[src/rtl/seq_pkg.sv]
// Shared definitions for the word-to-serial scan controller and its sequence detector.
package seq_pkg;

   typedef enum logic [1:0] {
      IDLE  = 2'd0,
      SHIFT = 2'd1,
      DONE  = 2'd2
   } scan_state_e;

   // Pattern set recognised by the detector; each pattern owns one bit of the match vector.
   localparam int NUM_PATTERNS = 2;
   localparam int PAT_ID_101   = 0;
   localparam int PAT_ID_0010  = 1;

   localparam logic [2:0] PAT_101  = 3'b101;
   localparam logic [3:0] PAT_0010 = 4'b0010;

endpackage

[src/rtl/seq_detector.sv]
// Mealy detector for the "101" and "0010" serial patterns (overlapping matches allowed).
module seq_detector
   import seq_pkg::*;
(
   input  logic clk,
   input  logic rst_n,
   input  logic din,
   output logic hit
);

   logic [2:0]              hist;
   logic [1:0]              depth;
   logic [NUM_PATTERNS-1:0] match;

   // depth guards against matching on history bits that were never streamed after a clear
   always_comb begin
      match              = '0;
      match[PAT_ID_101]  = (depth >= 2'd2) && ({hist[1:0], din} == PAT_101);
      match[PAT_ID_0010] = (depth == 2'd3) && ({hist, din} == PAT_0010);
   end

   assign hit = |match;

   always_ff @(posedge clk) begin
      if (!rst_n) begin
         hist  <= '0;
         depth <= '0;
      end else begin
         hist <= {hist[1:0], din};
         if (depth != 2'd3) begin
            depth <= depth + 2'd1;
         end
      end
   end

endmodule

[src/rtl/seq_scan_top.sv]
// Scan controller paired with its serial sequence detector.
module seq_scan_top #(
   parameter int W  = 8,
   parameter int CW = $clog2(W + 1)
) (
   input  logic          clk,
   input  logic          rst,
   input  logic          in_valid,
   input  logic [W-1:0]  in_data,
   output logic          in_ready,
   input  logic          abort,
   output logic          out_valid,
   input  logic          out_ready,
   output logic [CW-1:0] hit_cnt,
   output logic [W-1:0]  hit_map
);

   logic det_din;
   logic det_rst_n;
   logic det_hit;

   seq_scan_ctrl #(.W(W), .CW(CW)) u_ctrl (
      .clk       (clk),
      .rst       (rst),
      .in_valid  (in_valid),
      .in_data   (in_data),
      .in_ready  (in_ready),
      .abort     (abort),
      .out_valid (out_valid),
      .out_ready (out_ready),
      .hit_cnt   (hit_cnt),
      .hit_map   (hit_map),
      .det_din   (det_din),
      .det_rst_n (det_rst_n),
      .det_hit   (det_hit)
   );

   seq_detector u_det (
      .clk   (clk),
      .rst_n (det_rst_n),
      .din   (det_din),
      .hit   (det_hit)
   );

endmodule

[src/rtl/seq_scan_ctrl.sv]
// Streams one W-bit word MSB-first into a serial detector and returns hit count and hit map.
// Handshakes: a transfer occurs on a rising edge where valid and ready are both high.
module seq_scan_ctrl
   import seq_pkg::*;
#(
   parameter int W  = 8,
   parameter int CW = $clog2(W + 1)
) (
   input  logic          clk,
   input  logic          rst,
   input  logic          in_valid,
   input  logic [W-1:0]  in_data,
   output logic          in_ready,
   input  logic          abort,
   output logic          out_valid,
   input  logic          out_ready,
   output logic [CW-1:0] hit_cnt,
   output logic [W-1:0]  hit_map,
   output logic          det_din,
   output logic          det_rst_n,
   input  logic          det_hit
);

   localparam int IW = $clog2(W);

   scan_state_e   state;
   scan_state_e   state_nxt;
   logic [W-1:0]  sreg;
   logic [IW-1:0] idx;

   always_ff @(posedge clk or posedge rst) begin
      if (rst) begin
         state <= IDLE;
      end else begin
         state <= state_nxt;
      end
   end

   always_comb begin
      state_nxt = state;
      case (state)
         IDLE:    if (in_valid) state_nxt = SHIFT;
         SHIFT: begin
            if (abort) begin
               state_nxt = IDLE;
            end else if (idx == '0) begin
               state_nxt = DONE;
            end
         end
         DONE:    if (out_ready) state_nxt = IDLE;
         default: state_nxt = IDLE;
      endcase
   end

   // Detector clear is registered so it releases exactly when the first bit appears on det_din.
   always_ff @(posedge clk or posedge rst) begin
      if (rst) begin
         sreg      <= '0;
         idx       <= '0;
         hit_cnt   <= '0;
         hit_map   <= '0;
         det_rst_n <= 1'b0;
      end else begin
         det_rst_n <= (state_nxt == SHIFT);
         case (state)
            IDLE: begin
               if (in_valid) begin
                  sreg    <= in_data;
                  idx     <= IW'(W - 1);
                  hit_cnt <= '0;
                  hit_map <= '0;
               end
            end
            SHIFT: begin
               if (abort) begin
                  sreg    <= '0;
                  idx     <= '0;
                  hit_cnt <= '0;
                  hit_map <= '0;
               end else begin
                  if (det_hit) begin
                     hit_cnt      <= hit_cnt + CW'(1);
                     hit_map[idx] <= 1'b1;
                  end
                  sreg <= {sreg[W-2:0], 1'b0};
                  idx  <= idx - IW'(1);
               end
            end
            default: ;
         endcase
      end
   end

   // Zeros are shifted in, so the MSB is already 0 once a word is fully streamed or aborted.
   assign det_din   = sreg[W-1];
   assign in_ready  = (state == IDLE);
   assign out_valid = (state == DONE);

endmodule

[config.mk]
export PLATFORM = ihp-sg13g2
export DESIGN_NAME = seq_scan_top
export DESIGN_NICKNAME = d
export VERILOG_FILES = /design/src/rtl/seq_pkg.sv /design/src/rtl/seq_detector.sv /design/src/rtl/seq_scan_top.sv /design/src/rtl/seq_scan_ctrl.sv
export SDC_FILE = /design/constraint.sdc
export NUM_CORES = 1
export LEC_CHECK = 0
export ABC_AREA = 1
export BUFFER_PORTS_ARGS = -buffer_cell sg13g2_buf_2
export CAP_MARGIN = 20
export CORE_MARGIN = 20
export CORE_UTILIZATION = 47
export DETAILED_ROUTE_END_ITERATION = 8
export PLACE_DENSITY_LB_ADDON = 0.12
export SLEW_MARGIN = 20
export SYNTH_ARGS = -nofsm -noshare
export SYNTH_HDL_FRONTEND = slang
export SYNTH_SLANG_ARGS = --single-unit
[constraint.sdc]
create_clock -name clk -period 0.96 [get_ports clk]
set_input_delay 0 -clock clk [delete_from_list [all_inputs] [get_ports clk]]
set_output_delay 0 -clock clk [all_outputs]
set_load 0.005 [all_outputs]
[ihp-sg13g2_excerpts/config.mk]
# From ihp-sg13g2/config.mk (excerpt)
# A value set with ?= is a default, which the design's own settings replace.
export DONT_USE_CELLS += \
sg13g2_lgcp_1 \
sg13g2_sighold \
sg13g2_slgcp_1 \
sg13g2_dfrbp_2
export IO_PLACER_V ?= Metal2
export IO_PLACER_H ?= Metal3
export CORE_MARGIN ?= 17.5
export PLACE_DENSITY ?= 0.65
export MIN_ROUTING_LAYER    ?= Metal2
export MAX_ROUTING_LAYER    ?= Metal5
[ihp-sg13g2_excerpts/tech.lef]
# From ihp-sg13g2/lef/sg13g2_tech.lef (excerpt)
LAYER Metal2
  TYPE ROUTING ;
  DIRECTION VERTICAL ;
  PITCH 0.48 ;
  WIDTH 0.20 ;
END Metal2
LAYER Metal3
  TYPE ROUTING ;
  DIRECTION HORIZONTAL ;
  PITCH 0.42 ;
  WIDTH 0.20 ;
END Metal3
LAYER Metal4
  TYPE ROUTING ;
  DIRECTION VERTICAL ;
  PITCH 0.48 ;
  WIDTH 0.20 ;
END Metal4
LAYER Metal5
  TYPE ROUTING ;
  DIRECTION HORIZONTAL ;
  PITCH 0.42 ;
  WIDTH 0.20 ;
END Metal5
# From ihp-sg13g2/lef/sg13g2_stdcell.lef (excerpt)
SITE CoreSite
  CLASS CORE ;
  SIZE 0.48 BY 3.78 ;
END CoreSite
[ihp-sg13g2_excerpts/setRC.tcl]
# From ihp-sg13g2/setRC.tcl (excerpt)
# Resistance in kohm and capacitance in pF, per um of wire. Final timing uses extracted values instead.
set_layer_rc -layer Metal2 -resistance 2.53519E-03 -capacitance 1.69121E-04
set_layer_rc -layer Metal3 -resistance 1.54329E-03 -capacitance 1.82832E-04
set_layer_rc -layer Metal4 -resistance 6.31424E-04 -capacitance 1.66454E-04
set_layer_rc -layer Metal5 -resistance 6.84051E-04 -capacitance 8.57431E-05
set_wire_rc -signal -resistance 2.07259E-03 -capacitance 1.73072E-04
set_wire_rc -clock -resistance 2.48603E-03 -capacitance 1.44812E-04
[ihp-sg13g2_excerpts/cells.lib]
/* Parts of the Liberty data used for synthesis and timing (excerpt, values as in the source).
   Cells: for some kinds of gate, the type with the most total area after synthesis of the first
   run. Some cells of the worst setup path after layout of the first run are included. Delay tables
   are given for some arcs of that path. The other tables are samples, cut to their first index
   points. Other cells, attributes and tables are omitted. */
/* ihp-sg13g2/lib/sg13g2_stdcell_typ_1p20V_25C.lib */
library (sg13g2_stdcell_typ_1p20V_25C) {
  delay_model : table_lookup;
  capacitive_load_unit (1,pf);
  leakage_power_unit : "1pW";
  time_unit : "1ns";
  voltage_unit : "1V";
  nom_temperature : 25;
  nom_voltage : 1.2;
  operating_conditions (sg13g2_stdcell_typ_1p20V_25C) {
    process : 1;
    temperature : 25;
    voltage : 1.2;
  }
  lu_table_template (TIMING_DELAY_7x7ds1) {
    variable_1 : input_net_transition;
    variable_2 : total_output_net_capacitance;
  }
  power_lut_template (passive_POWER_7x1ds1) {
    variable_1 : input_transition_time;
  }
  cell (sg13g2_a21oi_1) {
    area : 9.072;
    cell_leakage_power : 114.477;
    pin (Y) {
      direction : "output";
      function : "!((A1*A2)+B1)";
    }
    pin (A1) {
      direction : "input";
      capacitance : 0.00301392;
    }
    pin (A2) {
      direction : "input";
      capacitance : 0.00304949;
    }
    pin (B1) {
      direction : "input";
      capacitance : 0.00287829;
    }
  }
  cell (sg13g2_dfrbpq_1) {
    area : 48.9888;
    cell_leakage_power : 510.516;
    pin (Q) {
      direction : "output";
      function : "IQ";
    }
    pin (CLK) {
      direction : "input";
      capacitance : 0.00276968;
      internal_power () {
        rise_power (passive_POWER_7x1ds1) {
          index_1 ("0.0186, 0.0966");
          values ( \
            "0.0110468, 0.0106605" \
          );
        }
      }
    }
    pin (D) {
      direction : "input";
      capacitance : 0.00141962;
    }
    pin (RESET_B) {
      direction : "input";
      capacitance : 0.00508666;
    }
    ff (IQ,IQN) {
      clear : "RESET_B'";
      clocked_on : "CLK";
      next_state : "D";
    }
  }
  cell (sg13g2_dfrbpq_2) {
    area : 50.8032;
    pin (Q) {
      direction : "output";
      function : "IQ";
      timing () {
        related_pin : "CLK";
        timing_sense : non_unate;
        timing_type : rising_edge;
        cell_fall (TIMING_DELAY_7x7ds1) {
          index_1 ("0.0186, 0.0966, 0.174, 0.3294, 0.6408, 1.263, 2.5074");
          index_2 ("0.001, 0.0468, 0.078, 0.1296, 0.216, 0.36, 0.6");
          values ( \
            "0.166796, 0.229169, 0.264228, 0.321604, 0.417295, 0.576601, 0.841756", \
            "0.204373, 0.266674, 0.301771, 0.359087, 0.454836, 0.614001, 0.879566", \
            "0.229688, 0.291984, 0.327085, 0.384473, 0.480137, 0.639458, 0.904642", \
            "0.266348, 0.328652, 0.363775, 0.42114, 0.516847, 0.676008, 0.941281", \
            "0.317347, 0.379652, 0.414753, 0.472102, 0.567793, 0.727, 0.992259", \
            "0.386113, 0.448498, 0.483598, 0.540978, 0.636648, 0.795895, 1.06114", \
            "0.47277, 0.535037, 0.570129, 0.627507, 0.723248, 0.882508, 1.14765" \
          );
        }
      }
    }
    pin (CLK) {
      direction : "input";
      capacitance : 0.00277906;
    }
    pin (D) {
      direction : "input";
      capacitance : 0.00142328;
    }
    pin (RESET_B) {
      direction : "input";
      capacitance : 0.00513072;
    }
    ff (IQ,IQN) {
      clear : "RESET_B'";
      clocked_on : "CLK";
      next_state : "D";
    }
  }
  cell (sg13g2_inv_1) {
    area : 5.4432;
    cell_leakage_power : 63.0032;
    pin (Y) {
      direction : "output";
      function : "!(A)";
    }
    pin (A) {
      direction : "input";
      capacitance : 0.00286745;
    }
  }
  cell (sg13g2_nand2_1) {
    area : 7.2576;
    pin (Y) {
      direction : "output";
      function : "!(A*B)";
      timing () {
        related_pin : "B";
        timing_sense : negative_unate;
        timing_type : combinational;
        cell_rise (TIMING_DELAY_7x7ds1) {
          index_1 ("0.0186, 0.0966, 0.174, 0.3294, 0.6408, 1.263, 2.5074");
          index_2 ("0.001, 0.0234, 0.039, 0.0648, 0.108, 0.18, 0.3");
          values ( \
            "0.0264791, 0.090237, 0.133536, 0.204924, 0.324401, 0.523744, 0.855106", \
            "0.0522366, 0.133473, 0.178013, 0.249646, 0.36911, 0.568743, 0.899858", \
            "0.0659379, 0.1681, 0.217453, 0.29175, 0.411651, 0.610547, 0.942475", \
            "0.0840519, 0.222351, 0.284003, 0.369849, 0.497313, 0.699015, 1.03054", \
            "0.106256, 0.301444, 0.384298, 0.495999, 0.649235, 0.869541, 1.20945", \
            "0.131124, 0.403961, 0.522651, 0.673976, 0.877915, 1.15026, 1.53505", \
            "0.154918, 0.530652, 0.699457, 0.919187, 1.20134, 1.57142, 2.06205" \
          );
        }
      }
    }
    pin (A) {
      direction : "input";
      capacitance : 0.00288593;
    }
    pin (B) {
      direction : "input";
      capacitance : 0.00297812;
    }
  }
  cell (sg13g2_nand3_1) {
    area : 9.072;
    cell_leakage_power : 87.1848;
    pin (Y) {
      direction : "output";
      function : "!(A*B*C)";
    }
    pin (A) {
      direction : "input";
      capacitance : 0.00287977;
    }
    pin (B) {
      direction : "input";
      capacitance : 0.00300949;
    }
    pin (C) {
      direction : "input";
      capacitance : 0.00297917;
    }
  }
}
## Word-level counts from Yosys, hierarchy flattened

Index checks and enable logic that the tools add are counted.
W data, S select, Z words.

| cells by class | value |
|---|---|
| magnitude comparators | 3 |
| bitwise logic cells | 1 |
| $mul | 0 |
| shift-type cells | 0 |
| $add $sub $neg | 3 |
| div/mod/pow operators | 0 |
| eq/ne operators | 9 |
| multiplexer cells | 21 |
| reduce and logical (&&, ||, !) cells | 9 |

Operator list:

| operator | number |
|---|---|
| $mux W8 | 5 |
| $pmux W8 S2 | 2 |
| $mux W4 | 3 |
| $mux W2 | 4 |
| $or A8 B8 Y8 | 1 |
| $pmux W4 S2 | 1 |
| $mux W3 | 2 |
| $pmux W2 S3 | 1 |
| $pmux W3 S2 | 1 |
| $add A4 B1 Y4 const B | 1 |
| $eq A2 B1 Y1 const B | 2 |
| $eq A2 B2 Y1 const B | 2 |
| $eq A4 B2 Y1 const B | 1 |
| $lt A3 B4 Y1 const B | 1 |
| $ne A2 B2 Y1 const B | 2 |
| $demux W1 S3 | 1 |
| $eq A3 B3 Y1 const B | 1 |
| $ge A3 B1 Y1 const B | 1 |
| $logic_and A1 B1 Y1 | 3 |
| $logic_not A3 Y1 | 1 |
| $ne A3 B3 Y1 const B | 1 |
| $reduce_and A3 Y1 | 1 |
| $sub A3 B1 Y3 const B | 1 |
| $add A2 B1 Y2 const B | 1 |
| other kinds (6) | 6 |

| storage, ports and cells | value |
|---|---|
| bits in writable memories | 0 |
| register bits after elaboration | 31 |
| latch bits | 0 |
| memories kept | 0 |
| input port bits | 13 |
| memory bits (read-only) | 0 |
| logic and storage cells | 54 |

## Longest topological paths before layout

Gate-level depths: netlist of the first run.

| depth | value |
|---|---|
| depth in word-level cells | 8 |
| depth in mapped cells | 9 |

## Cells and area by module

A second synthesis of the first run with hierarchy kept.

| second synthesis, totals | value |
|---|---|
| cell total of the unflattened synthesis | 181 |
| area, all modules | 2701.4 sq um |

By module, submodules not included:

| module | cells an instance | times used | area each (sq um) |
|---|---|---|---|
| seq_scan_ctrl | 155 | 1 | 2285.9 |
| seq_detector | 26 | 1 | 415.5 |

## Worst setup path after synthesis of the first run

No wires, ideal clock.

| path | value |
|---|---|
| path kind | register -> register |
| from | reg u_ctrl.det_rst_n (netlist name) |
| to | reg u_ctrl.hit_cnt[0] |
| setup slack | 0.078 ns |
| library setup time | 0.118 ns |
| arrival | 0.764 ns |
| period minus slack after synthesis | 0.882 ns |
| stages on the path, launching flop included | 9 |
| data required time | 0.842 ns |
| path through | dfrbpq_1 -> nand3_1 -> buf_2 -> nor2_2 -> nand2_2 -> nand2_2 -> buf_8 -> nand2_2 -> nand2_1 |

RTL lines:

| element | line | RTL |
|---|---|---|
| end signal, assigned | seq_scan_ctrl.sv:82 | `hit_cnt <= hit_cnt + CW'(1);` |
| end, declared | seq_scan_ctrl.sv:17 | `output logic [CW-1:0] hit_cnt,` |

## Worst setup path after layout of the first run

| path | value |
|---|---|
| from | reg u_ctrl.state[1] |
| to | reg u_ctrl.hit_cnt[1] |

| between the ends | value |
|---|---|
| cells in the longest elaborated chain, start to end | 3 |
| elaborated cells on any way between the ends | 7 |
| classes of those cells | eq/ne: 3; mux: 1; reduce/logical: 3 |

RTL lines:

| element | line | RTL |
|---|---|---|
| start, declared | seq_scan_ctrl.sv:26 | `scan_state_e state;` |
| start signal, assigned | seq_scan_ctrl.sv:35 | `state <= state_nxt;` |
| $eq A2 B1 Y1 / $logic_not A2 Y1 (equally long branches) | seq_scan_ctrl.sv:65 | `case (state)` |
| $ne A3 B3 Y1 (no line), or another cell as far along | n/a |  |
| $reduce_and A3 Y1 (no line) | n/a |  |

Parallel ways exist; a longest one is shown, timed or not.
A chain may end at the register's enable or synchronous reset.

## The excerpt's cells in the synthesized netlist of the first run

Cells by type:

| library cell | number | area (sq um) |
|---|---|---|
| dfrbpq_1 | 30 | 1469.7 |
| nand3_1 | 22 | 199.6 |
| nand2_1 | 25 | 181.4 |
| a21oi_1 | 19 | 172.4 |
| inv_1 | 27 | 147.0 |
| types not in the excerpt (17) | 75 | 731.1 |
| total | 198 | 2901.1 |

## Slew, load and delay along the final worst setup path of the first run

Loads are pin plus wire capacitance. Wire resistance can move a delay away from a plain table lookup.

| start of the path | value |
|---|---|
| path kind | register -> register |
| clock arrival at the launching flip-flop | 0.2188 ns |

Arc by arc:

| library cell | timing arc | edge in and out | input wire delay (ns) | slew at the input (ns) | output load (pF) | cell delay (ns) |
|---|---|---|---|---|---|---|
| dfrbpq_2 | CLK->Q | rise->fall | 0.0000 | 0.0382 | 0.0247 | 0.2082 |
| inv_4 | A->Y | fall->rise | 0.0004 | 0.0504 | 0.0158 | 0.0352 |
| nand3_1 | A->Y | rise->fall | 0.0002 | 0.0283 | 0.0111 | 0.1091 |
| buf_2 | A->X | fall->fall | 0.0001 | 0.1118 | 0.0162 | 0.1229 |
| buf_4 | A->X | fall->fall | 0.0001 | 0.0391 | 0.0299 | 0.0922 |
| nor3_1 | C->Y | fall->rise | 0.0004 | 0.0368 | 0.0039 | 0.0869 |
| nand3_1 | A->Y | rise->fall | 0.0000 | 0.0884 | 0.0045 | 0.0895 |
| nand2_1 | B->Y | fall->rise | 0.0000 | 0.0707 | 0.0030 | 0.0504 |

| at the end point | value |
|---|---|
| arrival | 1.0144 ns |
| data required time | 1.0596 ns |
| setup slack | 0.0452 ns |

==> impl_metrics.yaml, run 1 <==
setup_path:
  cpMostUsedCell: "nand3_1"
  path_delay_family: "simple AND/OR/NAND/NOR gates"
  cp_cell_sequence: "inv_4, nand3_1, buf_2, buf_4, nor3_1, nand3_1, nand2_1"
  worst_setup_path_end_kind: "register"
  arrival_ns: 1.01
  required_ns: 1.06
  worst-setup-path-type: "register to register"
  path_buf_inv: 3
  cp_slowest_cell: "dfrbpq_2"
  path_max_fanout: 7
  max_stage_delay_ns: 0.21
  start_kind: "register"
yosys:
  synthXorXnorAreaFrac_pct: 1.00
  synthMuxAreaShare_pct: 0
  synth_comb_area_leader: "simple AND/OR/NAND/NOR gates"
  syn_area_per_cell_sq_um: 14.7
  yosysUniqueCellTypes: 22
  seq_area_frac_synth_pct: 50.7
  netlist_instances: 198
  synth-simple-area-share_pct: 29.0
  synth_compound_area_share_pct: 8.63
  syn_area_sq_mm: 0.00290
  synth_warnings: 1
  ys_seq_elements: 30
sta:
  relSlewSlack_pct: 91.7
  min_period_ns: 0.915
  fmax_mhz: 1090
  drv_fanout: 0
  worst_pin_slew_ns: 0.208
  hold_viol: 0
  worst_clock_skew_ns: 0.00362
  setup_viol: 0
  whs_ns: 0.0225
  setup_tns_ns: 0
  period_share_pct: 95.3
  slew_viol_final: 0
  rsz0062_at_grt: "true"
cts:
  cts_tree: "done"
  h-tree-depth: 3
  clkLatencyLatePin_ns: 0.22
  clk_pin_slew_ns: 0.04
  cts_root_buf: "buf_4"
  clockBufferDepth: 2
  cts_buffers: 9
  cts.sinks: 30
die:
  dieArea_sq_mm: 0.0141
  die_h_um: 119
  ioPinCount: 27
  die_w_um: 119
  start_util_pct: 49.0
  core_sq_mm: 0.00591
  rows: 20
  n_tap_cell: 0
final_layout:
  fin_nets: 270
  final_util_pct: 59.8
  diodes: 0
  area_growth_pct: 22.0
  drive_gt1_share_pct: 29.2
  stdcell_area_sq_mm: 0.00354
route:
  vias: 1332
  drtIter0Drc: 21
  drc: 0
  via_per_inst: 5.18
  first_pass_iters: 4
  drt.antenna.violating_nets: 0
  wire_per_inst_um: 19.3
  wl_um: 4950
global_routing:
  antenna_found_initial: 0
  overflow: 0
  grt_max_degree: 9
  grt_pass1_wl_um: 8270
  grt_use_total_pct: 5.32
  grt_pass1_vias: 1381
flow_run:
  max_cap_violations: 0
placement:
  gp_congestion: 0.484
  placed_cell_area_sq_mm: 0.00323
  io_buffers: 26
  hpwl_um: 3800
hold_path:
  min-delay-path-class: "input port to register"
status:
  status: "completed"
power:
  max-vdd-ir-drop_mv: 8.74
  power_per_cell_area_mw_per_mm2: 1240
  power_w: 0.00438
  leakagePower_nw: 164
[stage by stage]
step | setup slack [ns] | std cells
global placement | 0.0240 | 239
floorplan | 0.0782 | 202
CTS | 0.00695 | 256
detailed placement | -0.0344 | 239
finish | 0.0452 | 257
global route | -0.0127 | 257
[cells by family (layout without fill, tap and decap cells)]
family | count (synthesis) | in the layout
compound gates | 27 | 27
xor+xnor | 2 | 2
flops | 30 | 30
other cells | 1 | 5
simple gates | 98 | 98
buf+inv | 40 | 95
[cell usage in the layout, fill, tap and decap left out]
cell	netlist	layout
inv_4	3	3
a21oi_1	19	19
nor2b_1	7	7
dlygate4sd3_1	0	5
nand2_2	13	13
nor3_1	8	6
o21ai_1	5	5
dfrbpq_2	0	2
dfrbpq_1	30	28
buf_8	2	3
inv_2	2	2
buf_2	3	34
tiehi	1	5
nand3_1	22	22
nand2b_1	2	2
inv_1	27	29
xnor2_1	1	1
xor2_1	1	1
nand2_1	25	25
a22oi_1	3	3
buf_4	2	12
buf_1	1	7
nor3_2	0	2
nor2_2	3	4
nor2_1	18	17
[final timing paths]
kind | cells past startpoint | slack [ns] | to | from
min in group asynchronous | 2 | 0.10 | u_ctrl.hit_map[1] | rst
max in group asynchronous | 3 | 0.59 | u_ctrl.idx[0] | rst
max reg2reg | 7 | 0.05 | u_ctrl.hit_cnt[1] | u_ctrl.state[1]
min | 4 | 0.02 | u_ctrl.idx[0] | abort
min reg2reg | 2 | 0.28 | u_det.hist[1] | u_det.hist[0]
max | 7 | 0.05 | u_ctrl.hit_cnt[1] | u_ctrl.state[1]
[repair_timing]
action / 4_1_cts / 5_1_grt
hold buffers: 5 / 0
setup buffers: 1 / 1
endpoints found under the hold margin: 4 / 0
gates resized for setup: 5 / 13
setup endpoints to repair: 10 / 20
pin swaps: 0 / 4
[synth_stat cells]
library cell / count / area [sq um]
nand3_1: 22 / 200
nand2b_1: 2 / 18.1
xnor2_1: 1 / 14.5
dfrbpq_1: 30 / 1470
nand2_1: 25 / 181
nor2b_1: 7 / 63.5
inv_4: 3 / 32.7
nand2_2: 13 / 142
buf_4: 2 / 29.0
a22oi_1: 3 / 32.5
xor2_1: 1 / 14.5
nor3_1: 8 / 72.6
nor2_1: 18 / 131
o21ai_1: 5 / 45.4
tiehi: 1 / 7.26
buf_8: 2 / 47.2
inv_2: 2 / 14.5
buf_1: 1 / 7.26
inv_1: 27 / 147
a21oi_1: 19 / 172
nor2_2: 3 / 32.7
buf_2: 3 / 27.2
[state kept, by name (all words and copies together) (netlist names)]
| name | cells |
|---|---|
| u_ctrl.idx | 3 |
| u_ctrl.hit_map | 8 |
| u_det.depth | 2 |
| u_ctrl.hit_cnt | 4 |
| u_det.hist | 3 |
| u_ctrl.sreg | 8 |
| u_ctrl.det_rst_n | 1 |
| u_ctrl.state | 1 |
[report_power, final]
part	switching, W	internal, W
Combinational	0.000700	0.000571
Clock	0.000293	0.000348
Sequential	0.000203	0.00227
[tightest hold or removal path: stages]
cell and delay (ns):
buf_2 0.06, inv_2 0.04, nand2_1 0.04, a22oi_1 0.06
[per-layer routing]
metal / global-route usage (%) / part of all wire, % / wire [um]
Metal2: 13.6 / 56 / 2770
Metal3: 8.39 / 44 / 2170
Metal5: 0 / 0 / 0
Metal4: 0 / 0.22 / 11
[layout make-up]
type                       instances  area, sq um
sequential                        30         1470
clock inverter                     2         10.9
timing repair buffer              52          555
inverter                          32          194
multi-input combinational        127         1140
fill                             344         2380
tie                                5         36.3
clock buffer                       9          131
Note: power is estimated with default switching activity, not from simulation.
==> run 2: changes to the inputs <==
ABC_AREA = unset   (was 1)
==> run 2 against run 1 <==
Compared with the run above: the run now ends with setup timing unresolved; largest cell class unchanged; global-route usage grew 0.80 points; first-iteration DRC count rose to 4.3 times the previous value; cell count decreased by 1.6%; clock-buffer cell count unchanged; combinational power shrank 20%; core utilization rose by 13 points; largest power group unchanged; sequential share of layout area is 1.4 points lower; area after synthesis decreased by 11%; critical path type unchanged; routed wire length rose by 9.1%; sequential power shrank 10%.
==> impl_metrics.yaml, run 2 <==
yosys:
  synth_warnings: 1
  synth_compound_area_share_pct: 17.0
  synth_top_area_share_pct: 56.6
  yosys-top-cells-count: "dfrbpq_1, inv_1, o21ai_1, a21oi_1"
  syn_area_sq_mm: 0.00259
  synth_comb_area_leader: "simple AND/OR/NAND/NOR gates"
  seq_area_frac_synth_pct: 56.6
  netlist_instances: 162
  synthMuxAreaShare_pct: 0.769
  yosysUniqueCellTypes: 24
  ys_dominant_reg_cell: "dfrbpq_1"
  post-synth-top-area-cell: "dfrbpq_1"
  syn_area_per_cell_sq_um: 16.0
  synthXorXnorAreaFrac_pct: 0
  synth_most_common_cell: "dfrbpq_1"
  ys_seq_elements: 30
  ys_top_cells_by_area: "dfrbpq_1, o21ai_1, a21oi_1"
  synth-simple-area-share_pct: 18.3
sta:
  setup_tns_ns: -0.510
  period_share_pct: 111
  slew_viol_final: 0
  min_period_ns: 1.07
  rsz0062_at_grt: "true"
  hold_viol: 0
  worst_pin_slew_ns: 0.209
  setup_slack_ns: -0.110
  worst_clock_skew_ns: 0.00251
  fmax_mhz: 934
  setup_viol: 11
  drv_fanout: 0
  relSlewSlack_pct: 91.6
cts:
  cts_buffers: 9
  cts_tree: "done"
  clkLatencyLatePin_ns: 0.22
  clockBufferDepth: 2
  h-tree-depth: 3
  cts.sinks: 30
  cts_root_buf: "buf_4"
  clk_pin_slew_ns: 0.04
final_layout:
  drive_gt1_share_pct: 28.5
  fill_cells: 237
  mostFrequentLayoutCells: "buf_2, buf_1, dfrbpq_1"
  area_growth_pct: 41.4
  reg_top3: "u_ctrl.hit_map: 8 flops, u_ctrl.sreg: 8 flops, u_ctrl.hit_cnt: 4 flops"
  diodes: 0
  stdcell_area_sq_mm: 0.00367
  fin_nets: 266
  final_common_cell: "buf_2"
setup_path:
  required_ns: 1.06
  ff2ff_path_depth: 7
  worst-setup-path-type: "register to register"
  path_buf_inv: 2
  cp_cell_sequence: "nor2_1, nand4_1, buf_2, buf_8, a21o_1, nor3_2, a21o_1"
  r2r_setup_slack_ns: -0.11
  r2r-end: "u_ctrl.hit_cnt[2]"
  path_delay_family: "simple AND/OR/NAND/NOR gates"
  path_max_fanout: 3
  cp_slowest_cell: "dfrbpq_2"
  reg2reg_from: "u_det.hist[1]"
  arrival_ns: 1.17
  max_stage_delay_ns: 0.19
  worst_setup_path_end_kind: "register"
  cpMostUsedCell: "a21o_1"
  start_kind: "register"
die:
  start_util_pct: 51.6
  die_h_um: 114
  core_sq_mm: 0.00503
  rows: 18
  dieArea_sq_mm: 0.0131
  n_tap_cell: 0
  ioPinCount: 27
  die_w_um: 114
status:
  status: "finished with violations"
  violations: "setup timing"
route:
  drt.antenna.violating_nets: 0
  vias: 1370
  first_pass_iters: 4
  via_per_inst: 5.42
  wire_per_inst_um: 21.4
  dr_wl_metal4_um: 85
  drc: 0
  wl_metal2_um: 3190
  dr_wl_metal3_um: 2130
  drtIter0Drc: 91
  wl_um: 5400
placement:
  hpwl_um: 3770
  preCtsSetupSlack_ns: -0.131
  placed_cell_area_sq_mm: 0.00312
  gp_congestion: 0.485
  io_buffers: 26
hold_path:
  hold-path-endpoint: "u_ctrl.idx[0]"
  min-delay-path-class: "input port to register"
  worstHoldStart: "abort"
  hold_path_depth: 3
global_routing:
  gr-usage-metal4_pct: 0
  use_metal3_pct: 9.06
  grt_pass1_wl_um: 8520
  grt_max_degree: 9
  overflow: 0
  grt-busiest-layer: "Metal2"
  grt_use_total_pct: 6.12
  metal2_usage_pct: 16.3
  grt_pass1_vias: 1405
  antenna_found_initial: 0
power:
  power_per_cell_area_mw_per_mm2: 1060
  max-vdd-ir-drop_mv: 7.78
  leakagePower_nw: 111
flow_run:
  max_cap_violations: 0
## run 2: cell count changes in the layout (fill, tap and decap cells not counted), moves of 5 or more
cell / delta
nand4_1: +6
nand3_1: -19
buf_1: +21
o21ai_1: +19
nand2_2: -11
buf_8: +5
nor2b_1: -6
nand2_1: -16
nor2_1: -7
a21oi_1: -7
dlygate4sd3_1: +5
## run 2: area by class of cell
type / count / area, sq um / share of cell area, %
flip-flops and latches: 30 / 1480 / 40.3
multi-input cells: 101 / 1000 / 27.3
repair buffers: 82 / 882 / 24.0
inverters: 24 / 132 / 3.61
clock buffers: 9 / 131 / 3.56
tie cells: 5 / 36.3 / 0.989
clock inverters: 2 / 10.9 / 0.297
## run 2: metal layers
layer   share of wire (%)  vias up
Metal3                 39       19
Metal2                 59      606
Metal1                  -      745
Metal5                  0        -
Metal4                1.6        0
## run 2: where the power goes
part,switching [W],internal [W]
combinational,0.000516,0.000495
clock,0.000293,0.000348
sequential,0.000134,0.00209
## run 2: worst reg2reg max path: stages (launching register included)
cell      delay (ns)
dfrbpq_2        0.19
nor2_1          0.07
nand4_1         0.13
buf_2           0.12
buf_8           0.08
a21o_1          0.15
nor3_2          0.12
a21o_1          0.10
## run 2: timing repair
item                                   in CTS  in global routing
endpoints found under the hold margin      10                  0
cloned                                      0                  0
gates resized for setup                     9                 16
setup endpoints to repair                  12                 16
hold buffers                               10                  0
setup buffers                               2                 12
pin swaps                                   8                 10
## run 2: kinds of logic (layout without fill, tap and decap cells)
kind of cell | count (synthesis) | count (layout)
AND/OR/NAND/NOR | 54 | 54
AO/OA/AOI/OAI | 46 | 46
flip-flops | 30 | 30
buffers and inverters | 30 | 117
other | 1 | 5
multiplexers | 1 | 1
## run 2: worst max-delay path by stage
stage	from	to	cells past startpoint
after floorplan	u_det.hist[0]	u_ctrl.hit_map[3]	5
after global placement	u_det.hist[1]	u_ctrl.hit_cnt[3]	6
after detailed placement	u_det.hist[0]	u_ctrl.hit_cnt[3]	6
after CTS	u_det.hist[0]	u_ctrl.hit_cnt[3]	7
after global routing	u_det.hist[0]	u_ctrl.hit_cnt[3]	7
final	u_det.hist[1]	u_ctrl.hit_cnt[2]	7
## run 2: through the flow
step	hold slack [ns]	util, %	power (W)	std cells
CTS	0.0650	69.7	0.00375	241
global placement	0.173	62.0	0.00301	218
floorplan	0.0956	-	0.00267	166
global route	0.0760	72.9	0.00408	253
detailed placement	0.175	62.0	0.00305	218
finish	0.0708	72.9	0.00387	253
